### src/rtl/mem_load_unit.sv
// Load sequencer: issues one word-aligned memory read and returns extended load data.
// Optional LOAD_ALIGN_CHECK_EN adds a misalign output and skips the read for misaligned accesses.
module mem_load_unit #(
  parameter int unsigned MEM_LATENCY = 1
) (
  input  logic        clk,
  input  logic        reset,
  input  logic        start,
  input  logic [31:0] addr,
  input  logic [1:0]  size,
  input  logic        sign_ext,
  output logic [31:0] mem_addr,
  output logic        mem_rd,
  input  logic [31:0] mem_data_in,
  output logic        busy,
  output logic        done,
`ifdef LOAD_ALIGN_CHECK_EN
  output logic [31:0] load_data,
  output logic        misalign
`else
  output logic [31:0] load_data
`endif
);

  localparam int unsigned CNT_W = 3;

  typedef enum logic [1:0] {
    S_IDLE = 2'd0,
    S_REQ  = 2'd1,
    S_WAIT = 2'd2,
    S_DONE = 2'd3
  } state_t;

  state_t             state;
  logic [CNT_W-1:0]   cnt;
  logic [1:0]         off_q;
  logic [1:0]         size_q;
  logic               sign_q;
  logic [31:0]        ext_c;

  // Lane select and extension of the returned word using the latched operands.
  always_comb begin
    logic [15:0] half_sel;
    logic [7:0]  byte_sel;
    half_sel = off_q[1] ? mem_data_in[31:16] : mem_data_in[15:0];
    case (off_q)
      2'd0:    byte_sel = mem_data_in[7:0];
      2'd1:    byte_sel = mem_data_in[15:8];
      2'd2:    byte_sel = mem_data_in[23:16];
      default: byte_sel = mem_data_in[31:24];
    endcase
    case (size_q)
      2'b01:   ext_c = {{16{sign_q & half_sel[15]}}, half_sel};
      2'b10:   ext_c = {{24{sign_q & byte_sel[7]}}, byte_sel};
      default: ext_c = mem_data_in;
    endcase
  end

`ifdef LOAD_ALIGN_CHECK_EN
  logic mis_c;
  always_comb begin
    mis_c = 1'b0;
    case (size)
      2'b01:   mis_c = addr[0];
      2'b10:   mis_c = 1'b0;
      default: mis_c = (addr[1:0] != 2'b00);
    endcase
  end
`endif

  always_ff @(posedge clk or negedge reset) begin
    if (!reset) begin
      state     <= S_IDLE;
      cnt       <= '0;
      off_q     <= 2'b00;
      size_q    <= 2'b00;
      sign_q    <= 1'b0;
      mem_addr  <= 32'h0;
      mem_rd    <= 1'b0;
      busy      <= 1'b0;
      done      <= 1'b0;
      load_data <= 32'h0;
`ifdef LOAD_ALIGN_CHECK_EN
      misalign  <= 1'b0;
`endif
    end else begin
      mem_rd <= 1'b0;
      done   <= 1'b0;
`ifdef LOAD_ALIGN_CHECK_EN
      misalign <= 1'b0;
`endif
      case (state)
        S_IDLE: begin
          if (start) begin
            off_q    <= addr[1:0];
            size_q   <= size;
            sign_q   <= sign_ext;
            mem_addr <= {addr[31:2], 2'b00};
            busy     <= 1'b1;
`ifdef LOAD_ALIGN_CHECK_EN
            if (mis_c) begin
              state    <= S_DONE;
              done     <= 1'b1;
              misalign <= 1'b1;
            end else begin
              state  <= S_REQ;
              mem_rd <= 1'b1;
            end
`else
            state  <= S_REQ;
            mem_rd <= 1'b1;
`endif
          end
        end
        S_REQ: begin
          cnt   <= CNT_W'(MEM_LATENCY - 1);
          state <= S_WAIT;
        end
        S_WAIT: begin
          if (cnt == '0) begin
            load_data <= ext_c;
            done      <= 1'b1;
            state     <= S_DONE;
          end else begin
            cnt <= cnt - 1'b1;
          end
        end
        default: begin
          busy  <= 1'b0;
          state <= S_IDLE;
        end
      endcase
    end
  end

endmodule

### config.mk
export PLATFORM = asap7
export DESIGN_NAME = mem_load_unit
export DESIGN_NICKNAME = d
export VERILOG_FILES = /design/src/rtl/mem_load_unit.sv
export SDC_FILE = /design/constraint.sdc
export NUM_CORES = 1
export LEC_CHECK = 0
export BUFFER_PORTS_ARGS = -buffer_cell BUFx4_ASAP7_75t_R
export CAP_MARGIN = 20
export CORE_MARGIN = 2
export CORE_UTILIZATION = 50
export CORNER = TC
export DETAILED_ROUTE_END_ITERATION = 12
export GPL_TIMING_DRIVEN = 0
export PLACE_DENSITY_LB_ADDON = 0.15
export REMOVE_ABC_BUFFERS = 1
export SLEW_MARGIN = 20
export SYNTH_ARGS = -nofsm -noshare
export SYNTH_HDL_FRONTEND = slang
export SYNTH_SLANG_ARGS = --single-unit
### constraint.sdc
# times in ps, capacitances in fF
create_clock -name clk -period 630 [get_ports clk]
set_input_delay 31.5 -clock clk [delete_from_list [all_inputs] [get_ports clk]]
set_output_delay 31.5 -clock clk [all_outputs]
set_load 1 [all_outputs]
[Word level (Yosys, flattened, before mapping)]
Index checks and enable logic that the tools add are counted.
Word-level totals
  bits of input ports: 70
  bits in registers: 75
Cells by class
  reductions and logical operators: 10
  eq/ne operators: 9
  muxes and demuxes: 14
  $add $sub $neg: 1
  bitwise operators: 3
Operators with widths (number)
  32-bit one-hot mux with 2 select lines: 1
  8-bit one-hot mux with 3 select lines: 1
  16-bit two-way mux: 1
  2-bit AND reduction: 5
  2-bit by 1-bit == test with 1-bit output (second input constant): 3
  2-bit == test (second input constant): 3
  2-bit inequality test (second input constant): 3
  2-bit one-hot mux with 3 select lines: 1
  3-bit one-hot mux with 2 select lines: 1
  1-bit two-way mux: 5
  2-bit logical NOT: 2
  2-bit two-way mux: 2
  3-bit logical NOT: 1
  3-bit two-way mux: 1
  3-bit by 1-bit subtractor with 3-bit output (second input constant): 1
  1-bit AND: 2
  1-bit one-hot mux with 2 select lines: 1
  2-bit nonzero test: 1
  2-bit OR reduction: 1
  1-bit NOT: 1

[Longest topological paths before layout]
Gate-level depths: netlist (run 1).
  depth after elaboration: 4
  depth in mapped cells: 9
  depth with buffers taken out: 6

[Worst setup path before layout (run 1)]
Ideal clock, no wire load.
  path kind: reg2reg
  from: register state[1]
  to: register load_data[17]
  setup slack: 357.9 ps
  clock period less this slack: 272.1 ps
  cell stages (with the launch flop): 10
  buffers on the path: 3
  data arrival time: 253.3 ps
  cell sequence: DFFASRHQNx1 BUFx6f INVx2 AND4x2 NAND2x2 INVx2 OA211x2 BUFx6f BUFx6f OR3x1
Between the ends
  word-level cells in the longest chain between the ends: 2
Ends and longest elaborated chain
  start: declaration: RTL line 34  | state_t state;
  start signal: assignment: RTL line 73  | state <= S_IDLE;
  start signal: assignment: RTL line 110  | state <= S_REQ;
  start signal: assignment: RTL line 117  | state <= S_WAIT;
  2-bit == test: RTL line 92  | case (state)
  2-bit AND reduction (no source line)
  end signal: assignment: RTL line 121  | load_data <= ext_c;
  end: declaration: RTL line 21  | output logic [31:0] load_data
Every way passes these cells.
A chain may end at the register's enable or synchronous reset.

[Worst setup path in the final report (run 1)]
  from: register off_q[1]
  to: register load_data[22]
Between the ends
  word-level cells in the longest chain between the ends: 4
  elaborated cells between the ends (all ways): 8
  those cells by class: 2 x eq/ne; 3 x mux; 2 x bitwise; 1 x reduce/logical
Ends and longest elaborated chain
  start: declaration: RTL line 36  | logic [1:0] off_q;
  start signal: assignment: RTL line 95  | off_q <= addr[1:0];
  2-bit == test, or another cell as far along: RTL line 46  | case (off_q)
  8-bit one-hot mux with 3 select lines: RTL line 46
  1-bit AND: RTL line 54  | 2'b10: ext_c = {{24{sign_q & byte_sel[7]}}, byte_sel};
  32-bit one-hot mux with 2 select lines (*): RTL line 52  | case (size_q)
Mark *: on every way between the ends. The rest lies on a longest branch, timed or not.

==> results.md, run 1 <==
* Endpoints failing setup at 0
* Main synth FF type: DFFASRHQNx1
* Syn Inst Count at around 440
* Max_cap viols at 0
* Tmin final at 452 ps
* CP Launch Type: flop
* Fin crit share at roughly 70%
* Async S/R FF share, synth at between 90% and 100%
* Max-slew violation count at 0
* Seq/Total Area, Yosys at 48.3%
* Worst min-delay path category: in2reg
* Total core area at ~110 um^2
* Outcome: complete, no violations
* Worst-skew pair later-pin latency at ~63 ps
* Largest family of logic cells by synthesized area: compound AO/OA/AOI/OAI gates
* Clock root cell: BUFx4
* Clock skew at around 3.8 ps
* R2r setup slk at 178 ps
* Placed cells at 699
* Antenna Nets Post-Route at 0
* DR iter-0 viols at 124
* Max Fanout on Critical Path at 24
* Routability cong. at ~0.58
* Pwr Total at 848 uW
* Fin cells at around 760
* Fin. Hold Viols at 0
* First-pass GRT wire length at around 2400 um
* Clock sink count at 75
* Post-synthesis xor/xnor area fraction at 0.545%
* FF-to-FF path depth at 5
* Worst Setup SP: off_q[1]
* Simple-gate area share of the yosys netlist at 19.9%
* Synthesized flop and latch total at 75
* Maximum VDD drop at 5390 uV
* Boundary Pins at 137
* Number of global-route vias before repair at 4548
* Reg2reg end: load_data[22]
* Unique masters post-synth at 30
* Crit Path Category: reg2reg
* CTS tree: built
* Adder-Cell Fraction of Synth Area at 0%
* Post-Route Setup TNS at 0 ps
* R2R Path Start: off_q[1]
* Critical path endpoint category: flop
* Syn Area/Cell at 0.135 um^2
* LEAKAGE at 0.0584 uW
* ANT cells at 0
* CP endpoint: load_data[22]
* All-Layer GR Usage at 8.05%
* RSZ-0062 raised after global routing: no
* Compound-cell area share of the yosys netlist at 20.8%
* CTS H-tree lvls at 3
* Area Overhead vs Synth at 38.2%
* Site Rows at 39
* # port buffers at 134
* Worst Path Arrival at 509 ps
* Die height at 14.8 um
* CP required at ~690 ps
* WL final at 1500 um
* DP HPWL at 1100 um
* Initial Util at about half
* Warnings from Yosys at 1
* Clock buffer depth at 2
* Hold slack at 4.47 ps
* DRC at 0
* Net count, final at about 750
* DR pass1 iterations at 4
* Via density at 6.30
* Die footprint at 220 um^2
* FMAX at about 2.2 GHz
* Least-Margin Pin Slew at about 210 ps
* Die width at 14.8 um
* PD cells at 10400 nW/um^2
* Gr ovfl total at 0
* Per-cell routed wire length at 1.98 um
* Pin count of the biggest net entering global routing at 76
* Area of the mapped netlist at ~59 um^2
* Total CTS buffers at 9
* Clock transition at path regs at 25 ps
* Slew margin rel. at 34.6%
* Via count at approximately 4800
* Share of layout cells above drive strength 1 at 36.9%
[layout by cell type (no fill, tap or decap)]
master	netlist	final
AOI21x1	6	6
AO221x1	8	8
AOI211x1	2	2
BUFx6f	4	6
OA211x2	2	2
AOI221x1	1	1
INVx2	2	2
AND4x1	3	3
BUFx10	0	1
AO22x1	2	2
OA21x2	3	3
AOI22x1	15	15
AND2x2	28	28
TIELOx1	1	2
INVx1	81	81
AND4x2	1	1
XNOR2x2	1	1
NOR2x1	34	34
TIEHIx1	1	75
OR3x1	17	17
BUFx2	24	44
AO21x1	65	65
NAND2x2	1	1
BUFx4	0	143
OAI21x1	1	1
INVx3	0	2
AND3x1	28	28
OA22x2	7	7
DFFASRHQNx1	75	75
XOR2x2	1	1
OR2x2	6	6
INVx4	0	1
NAND2x1	14	14
INVx5	0	2
[where the power goes]
group | internal (uW) | total (uW) | leakage (uW) | switching, uW
registers | 232 | 289 | 0.0128 | 56.5
logic | 256 | 468 | 0.0436 | 213
clock network | 37.9 | 90.5 | 0.00196 | 52.6
total | 526 | 848 | 0.0584 | 322
[critical path, stage by stage, from the launching register on]
cell         delay [ps]
DFFASRHQNx1         131
INVx1               123
AO21x1               57
AO22x1               33
OA211x2              58
OR3x1                39
[metal layers]
metal / part of all wire, % / track usage, % / routed length [um] / vias to the layer above
M7: 0 / 0 / 0 / -
M1: - / - / - / 1808
M6: 0 / 0 / 0 / 0
M4: 11 / 3.72 / 165 / 97
M2: 34 / 16.5 / 508 / 2506
M5: 7.5 / 4.18 / 113 / 0
M3: 48 / 15.4 / 713 / 367
[cells by family after synthesis]
family / count (synthesis)
and+or+nand+nor: 132
AOI/OAI and AO/OA: 112
buffers and inverters: 112
DFF: 75
xor gates and xnor gates: 2
other: 2
[stage by stage]
step / utilization [%] / setup WS (ps) / area, um^2
floorplan: - / 199 / 59.7
finish: 71.8 / 178 / 81.3
global placement: 66.8 / 156 / 75.6
global route: 71.8 / 165 / 81.3
CTS: 71.7 / 182 / 81.1
detailed placement: 67.6 / 189 / 76.5
[Yosys cell counts, drive strengths merged (2+ instances only)]
library cell / number / share of area, %
AO22: 2 / 0.45
BUF: 29 / 4.1
AOI22: 15 / 3.7
AOI21: 6 / 1.2
NOR2: 34 / 5.1
OR3: 17 / 2.5
OA22: 7 / 1.7
OA211: 2 / 0.40
DFFASRHQN: 75 / 48
AO21: 65 / 9.7
NAND2: 15 / 2.3
INV: 83 / 6.2
AND4: 4 / 0.72
AND3: 28 / 4.2
AND2: 28 / 4.2
AO221: 8 / 2.0
OA21: 3 / 0.52
OR2: 6 / 0.89
AOI211: 2 / 0.59
[final cells by class]
| cell class | instances | area, um^2 |
|---|---|---|
| inverters | 83 | 3.66 |
| clock buffers | 11 | 1.20 |
| fillers | 602 | 31.9 |
| repair buffers | 183 | 17.7 |
| flip-flops and latches | 75 | 28.4 |
| well taps | 78 | 2.27 |
| tie cells | 77 | 3.37 |
| clock inverters | 5 | 0.437 |
| multi-input cells | 246 | 24.2 |
[how the worst min path moves through the flow]
| stage | start | to | slack (ps) | cells past startpoint |
|---|---|---|---|---|
| 4_1_cts | mem_data_in[15] | load_data[15] | 1 | 3 |
| 3_3_place_gp | load_data[11] | load_data[11] | 57 | 1 |
| 6_report | addr[30] | mem_addr[30] | 4 | 4 |
| 3_5_place_dp | load_data[13] | load_data[13] | 57 | 1 |
| 2_1_floorplan | reset | busy | 10 | 0 |
| 5_1_grt | addr[30] | mem_addr[30] | 2 | 4 |
[timing repair]
action | in CTS | in global routing
hold endpoints to repair | 41 | 4
hold buffers | 41 | 2
resized for setup | 0 | 0
setup buffers | 0 | 0
[flip-flops by register name, indices dropped and copies added (netlist names), 2 cells and up]
signal,count
state,2
mem_addr,30
off_q,2
cnt,3
size_q,2
load_data,32
(Power assumes the default switching activity.)
==> run 2: changes to the inputs <==
--- a/config.mk
+++ b/config.mk
@@ -8,7 +8,7 @@
 export BUFFER_PORTS_ARGS = -buffer_cell BUFx4_ASAP7_75t_R
 export CAP_MARGIN = 20
 export CORE_MARGIN = 2
-export CORE_UTILIZATION = 50
+export CORE_UTILIZATION = 48
 export CORNER = TC
 export DETAILED_ROUTE_END_ITERATION = 12
 export GPL_TIMING_DRIVEN = 0
==> constraint.sdc (replaced) <==
# times in ps, capacitances in fF
create_clock -name clk -period 370 [get_ports clk]
set_input_delay 18.5 -clock clk [delete_from_list [all_inputs] [get_ports clk]]
set_output_delay 18.5 -clock clk [all_outputs]
set_load 1 [all_outputs]
==> results.md, run 2 (synthesis gave the netlist of run 1 again) <==
* Antenna Nets Post-Route at 0 (unchanged)
* Pwr Total at 1480 uW (+75%)
* DP HPWL at 1100 um (about the same)
* First-pass GRT wire length at 2440 um (+3.4%)
* Slew margin rel. at 45.9% (+11 points)
* Net count, final at 788 (+5.8%)
* Largest Register: load_data
* Max_cap viols at 0 (unchanged)
* DR iter-0 viols at 127 (+2.4%)
* Busiest grt layer: M2
* Worst Path Arrival at 412 ps (-98 ps)
* Clock root cell: BUFx4
* Crit Path Category: reg2reg
* Outcome: complete, no violations
* WL M2 at 534 um (+5.1%)
* Die footprint at 227 um^2 (+3.0%)
* Least-Margin Pin Slew at 173 ps (-36.3 ps)
* Most frequent cells in the layout: BUFx4, BUFx2, INVx1, DFFASRHQNx1, TIEHIx1
* Via count at 4970 (+4.0%)
* CP required at 428 ps (-260 ps)
* Die height at 15.1 um (+1.5%)
* Total core area at 119 um^2 (+5.1%)
* Clock skew at 3.99 ps (+0.190 ps)
* Biggest registers after layout: load_data (32), mem_addr (30), cnt (3)
* Most common cell after layout, fill and taps aside: BUFx4
* Fin crit share at 95.6% (+24 points)
* Via density at 6.19 (-1.8%)
* Clock buffer depth at 2 (unchanged)
* M2 Use GR at 16.8% (+0.32 points)
* LEAKAGE at 0.0627 uW (+7.4%)
* Max Fanout on Critical Path at 27 (+13%)
* RSZ-0062 raised after global routing: no
* Post-layout util at 71.7% (-0.13 points)
* M3 WL at 739 um (+3.6%)
* Per-cell routed wire length at 1.95 um (-1.5%)
* Endpoints failing setup at 0 (unchanged)
* Pin count of the biggest net entering global routing at 76 (unchanged)
* WL final at 1570 um (+4.4%)
* R2r setup slk at 16 ps (-162 ps)
* Number of global-route vias before repair at 4810 (+5.8%)
* Fin. Hold Viols at 0 (unchanged)
* # port buffers at 134 (unchanged)
* Maximum VDD drop at 8160 uV (+51%)
* Max-slew violation count at 0 (unchanged)
* CP Launch Type: flop
* Global Route M4 Usage at 3.43% (-0.29 points)
* Tmin final at 354 ps (-98.2 ps)
* Boundary Pins at 137 (unchanged)
* Hold path cells at 4 (unchanged)
* Fillers at 635 (+5.5%)
* Clock transition at path regs at 24 ps (about the same)
* ANT cells at 0 (unchanged)
* PD cells at 17400 nW/um^2 (+66%)
* Worst-skew pair later-pin latency at 63 ps (about the same)
* Worst min-delay path category: in2reg
* Die width at 15.1 um (+1.5%)
* Area Overhead vs Synth at 45.0%
* WL M4 at 172 um (+4.2%)
* FF-to-FF path depth at 6 (+1)
* Site Rows at 40 (+2.6%)
* Storage cell area at 28.4 um^2 (unchanged)
* GRT M3 Usage at 16.0% (+0.68 points)
* Max reg flops at 32 (unchanged)
* DRC at 0 (unchanged)
* Share of layout cells above drive strength 1 at 40.7% (+3.8 points)
* Total CTS buffers at 9 (unchanged)
* All-Layer GR Usage at 8.23% (+0.18 points)
* Critical path endpoint category: flop
* Routability cong. at 0.557 (-3.3%)
* CTS H-tree lvls at 3 (unchanged)
* Multi-input gate area at 24.4 um^2 (+0.84%)
* FMAX at 2.83 GHz (+28%)
* Initial Util at 49.4% (-2.5 points)
* Gr ovfl total at 0 (unchanged)
* CTS tree: built
* Clock sink count at 75 (unchanged)
* DR pass1 iterations at 4 (unchanged)
[run 2: critical path, cell delays in order, from the launching register on]
cell and delay (ps):
DFFASRHQNx1 89, INVx2 17, AND4x2 32, NAND2x2 44
INVx3 49, OA211x2 71, OR3x1 36
[run 2: repair_timing]
action                                 CTS  global route
resized for setup                        2             0
setup buffers                            1             0
endpoints found under the hold margin  118            34
setup endpoints to repair               32            16
hold buffers                            78             4
gates cloned                             1             1
pin swaps                                1             1
[run 2: path summary, 6_finish.rpt]
check / start / to
max: state[1] / load_data[16]
min: mem_data_in[8] / load_data[8]
max reg2reg: state[1] / load_data[16]
min reg2reg: load_data[12] / load_data[12]
max in group asynchronous: reset / mem_addr[11]
min in group asynchronous: reset / load_data[21]
[run 2: routing by layer]
layer  up-vias  part of all wire, %
M5           0                  7.7
M6           0                    0
M3         348                   47
M1        1898                    -
M2        2623                   34
M7           -                    0
M4         101                   11
[run 2: power breakdown]
part | internal [uW] | switching, uW
sequential | 396 | 87.6
combinational | 443 | 376
clock | 93.4 | 83.6
[run 2: cell type report]
cell class                 count  area share, %
timing repair buffer         224           24.7
clock inverter                 2          0.205
multi-input combinational    248           28.6
tie                           77           3.95
inverter                      83           4.32
tap                           80           2.73
sequential                    75           33.3
clock buffer                  14           2.14
[run 2: per-stage QoR]
stage               cells  TNS [ps]  instance area (um^2)  hold WS (ps)  setup slack, ps
floorplan             481     -1883                  59.7         -2.66            -61.2
global placement      695     -4986                  75.7          50.7             -107
detailed placement    701     -1486                  76.6          50.9            -78.1
CTS                   797         0                  84.5         0.170             3.63
global route          803         0                  85.3         0.290             6.33
finish                803         0                  85.3          3.20             16.3
==> run 3: changes to the inputs <==
--- a/config.mk
+++ b/config.mk
@@ -14,7 +14,7 @@
 export GPL_TIMING_DRIVEN = 0
 export PLACE_DENSITY_LB_ADDON = 0.15
 export REMOVE_ABC_BUFFERS = 1
-export SLEW_MARGIN = 20
+export SLEW_MARGIN = 5
 export SYNTH_ARGS = -nofsm -noshare
 export SYNTH_HDL_FRONTEND = slang
 export SYNTH_SLANG_ARGS = --single-unit
==> constraint.sdc (replaced) <==
# times in ps, capacitances in fF
create_clock -name clk -period 370 [get_ports clk]
set_input_delay 18.5 -clock clk [delete_from_list [all_inputs] [get_ports clk]]
set_output_delay 18.5 -clock clk [all_outputs]
set_load 5 [all_outputs]
==> results.md, run 3 (synthesis gave the netlist of run 1 again) <==
* PD cells at 19400 nW/um^2 (+12%)
* Final worst slack at 18.9 ps (+2.55 ps)
* Worst Path Arrival at 409 ps (-3 ps)
* Max-slew violation count at 0 (unchanged)
* R2R Path Start: state[1]
* Combinational Power Share at 59.7% (+4.3 points)
* Reg2reg end: load_data[23]
* Via count at 5043 (+1.5%)
* Routability cong. at 0.557 (unchanged)
* Switching share of power at 42.8% (+5.8 points)
* Net count, final at 785 (-0.38%)
* Boundary Pins at 137 (unchanged)
* Maximum VDD drop at 8820 uV (+8.2%)
* Internal power at 941 uW (+0.93%)
* Max_cap viols at 0 (unchanged)
* Biggest registers after layout: load_data (32), mem_addr (30), cnt (3)
* Outcome: complete, no violations
* Worst-skew pair later-pin latency at 63 ps (about the same)
* CP required at 428 ps (about the same)
* CTS tree: built
* DP HPWL at 1100 um (about the same)
* All-Layer GR Usage at 8.29% (+0.053 points)
* Clock sink count at 75 (unchanged)
* Most common cell after layout, fill and taps aside: BUFx4
* Share of layout cells above drive strength 1 at 40.4% (-0.25 points)
* # port buffers at 134 (unchanged)
* Clock transition at path regs at 24 ps (about the same)
* FF-to-FF path depth at 6 (unchanged)
* Initial Util at 49.4% (unchanged)
* Least-Margin Pin Slew at 202 ps (+29.2 ps)
* Pin count of the biggest net entering global routing at 76 (unchanged)
* Critical path endpoint category: flop
* Tmin final at 351 ps (-2.55 ps)
* First-pass GRT wire length at 2440 um (about the same)
* Area Overhead vs Synth at 44.3%
* Max reg flops at 32 (unchanged)
* DR pass1 iterations at 4 (unchanged)
* LEAKAGE at 0.0623 uW (-0.73%)
* Sequential Power Share at 29.4% (-3.2 points)
* Worst hold start: mem_data_in[8]
* Final Cell Area at 84.9 um^2 (-0.48%)
* Hold path cells at 4 (unchanged)
* RSZ-0062 raised after global routing: no
* Endpoints failing setup at 0 (unchanged)
* DRC at 0 (unchanged)
* Most frequent cells in the layout: BUFx4, BUFx2, INVx1, DFFASRHQNx1, TIEHIx1
* R2r setup slk at 19 ps (+3 ps)
* WL final at 1580 um (+0.70%)
* Clock skew at 4.11 ps (+0.121 ps)
* CP Launch Type: flop
* Clock root cell: BUFx4
* Crit Path Category: reg2reg
* Max Fanout on Critical Path at 27 (unchanged)
* Largest Register: load_data
* Multi-input gate area at 24.4 um^2 (unchanged)
* DP Worst Slack at -76.7 ps (+1.49 ps)
* FMAX at 2.85 GHz (+0.73%)
* DR iter-0 viols at 134 (+5.5%)
* Fin crit share at 94.9% (-0.69 points)
* Storage cell area at 28.4 um^2 (unchanged)
* Slew margin rel. at 36.8% (-9.1 points)
* Per-cell routed wire length at 1.97 um (+1.1%)
* Total CTS buffers at 9 (unchanged)
* Total core area at 119 um^2 (unchanged)
* Number of global-route vias before repair at 4798 (-0.25%)
* Fillers at 638 (+0.47%)
* CTS H-tree lvls at 3 (unchanged)
* Gr ovfl total at 0 (unchanged)
* Worst Hold Path EP: load_data[8]
* Dpl cell area at 76.7 um^2 (+0.11%)
* Clock buffer depth at 2 (unchanged)
* Die width at 15.1 um (unchanged)
* Fin. Hold Viols at 0 (unchanged)
* ANT cells at 0 (unchanged)
* Via density at 6.30 (+1.8%)
* Worst min-delay path category: in2reg
* Die footprint at 227 um^2 (unchanged)
* Antenna Nets Post-Route at 0 (unchanged)
* Site Rows at 40 (unchanged)
* Die height at 15.1 um (unchanged)
* Clock power share at 10.8% (-1.2 points)
* Switch Pwr at 704 uW (+29%)
run 3: cell count changes in the layout (fill, tap and decap cells not counted):
cell / previous run / this run
BUFx6f: 6 / 1
BUFx8: 4 / 3
BUFx2: 82 / 81
BUFx10: 1 / 6
INVx4: 2 / 1
INVx3: 1 / 2
BUFx24: 1 / 0
run 3: stage by stage:
step / total power, uW / hold slack (ps) / util [%] / std cells / TNS [ps]
3_3_place_gp: 1430 / 50.7 / 63.6 / 695 / -4986
4_1_cts: 1650 / 0.0850 / 71.1 / 796 / 0
6_report: 1650 / 3.61 / 71.4 / 800 / 0
3_5_place_dp: 1450 / 50.9 / 64.4 / 700 / -1452
2_1_floorplan: 1160 / -2.66 / - / 481 / -1883
5_1_grt: 1710 / 0.254 / 71.4 / 800 / 0
run 3: worst max-delay path, cell delays in order (launching register included):
cell	delay (ps)
DFFASRHQNx1	89
INVx2	17
AND4x2	32
NAND2x2	45
INVx3	49
OA211x2	72
OR3x1	34
run 3: layer usage:
metal	global-route usage [%]	vias to the layer above	wire length [um]	part of all wire (%)
M2	16.9	2666	534	34
M3	16.5	377	756	48
M7	0	-	0	0
M1	-	1892	-	-
M4	3.05	108	162	10
M6	0	0	0	0
M5	4.27	0	123	7.8
run 3: worst max path at each step:
stage,start,to,slack [ps],cells after the start
CTS,state[1],load_data[16],2,6
finish,state[1],load_data[23],19,6
floorplan,state[1],mem_addr[30],-61,2
global placement,state[1],mem_addr[30],-107,2
global route,state[1],load_data[23],8,6
detailed placement,off_q[1],load_data[16],-77,5
run 3: timing repair:
action,in CTS,in global routing
cloned,1,1
hold endpoints to repair,118,4
setup endpoints to repair,32,16
setup buffers,1,0
resized for setup,2,0
hold buffers,78,3
pin swaps,1,1
run 3: layout make-up:
type,count,share of cell area [%]
inverters,83,4.34
multi-input cells,248,28.8
clock buffers,14,2.18
flip-flops and latches,75,33.5
well taps,80,2.75
clock inverters,2,0.189
repair buffers,221,24.3
tie cells,77,3.97
run 3: power by group through the flow:
| stage | clock [uW] | combinational [uW] | sequential [uW] |
|---|---|---|---|
| after floorplan | 0 | 675 | 484 |
| after global placement | 0 | 937 | 497 |
| after detailed placement | 0 | 954 | 500 |
| after CTS | 181 | 984 | 484 |
| after global routing | 188 | 1030 | 491 |
| final | 178 | 983 | 484 |
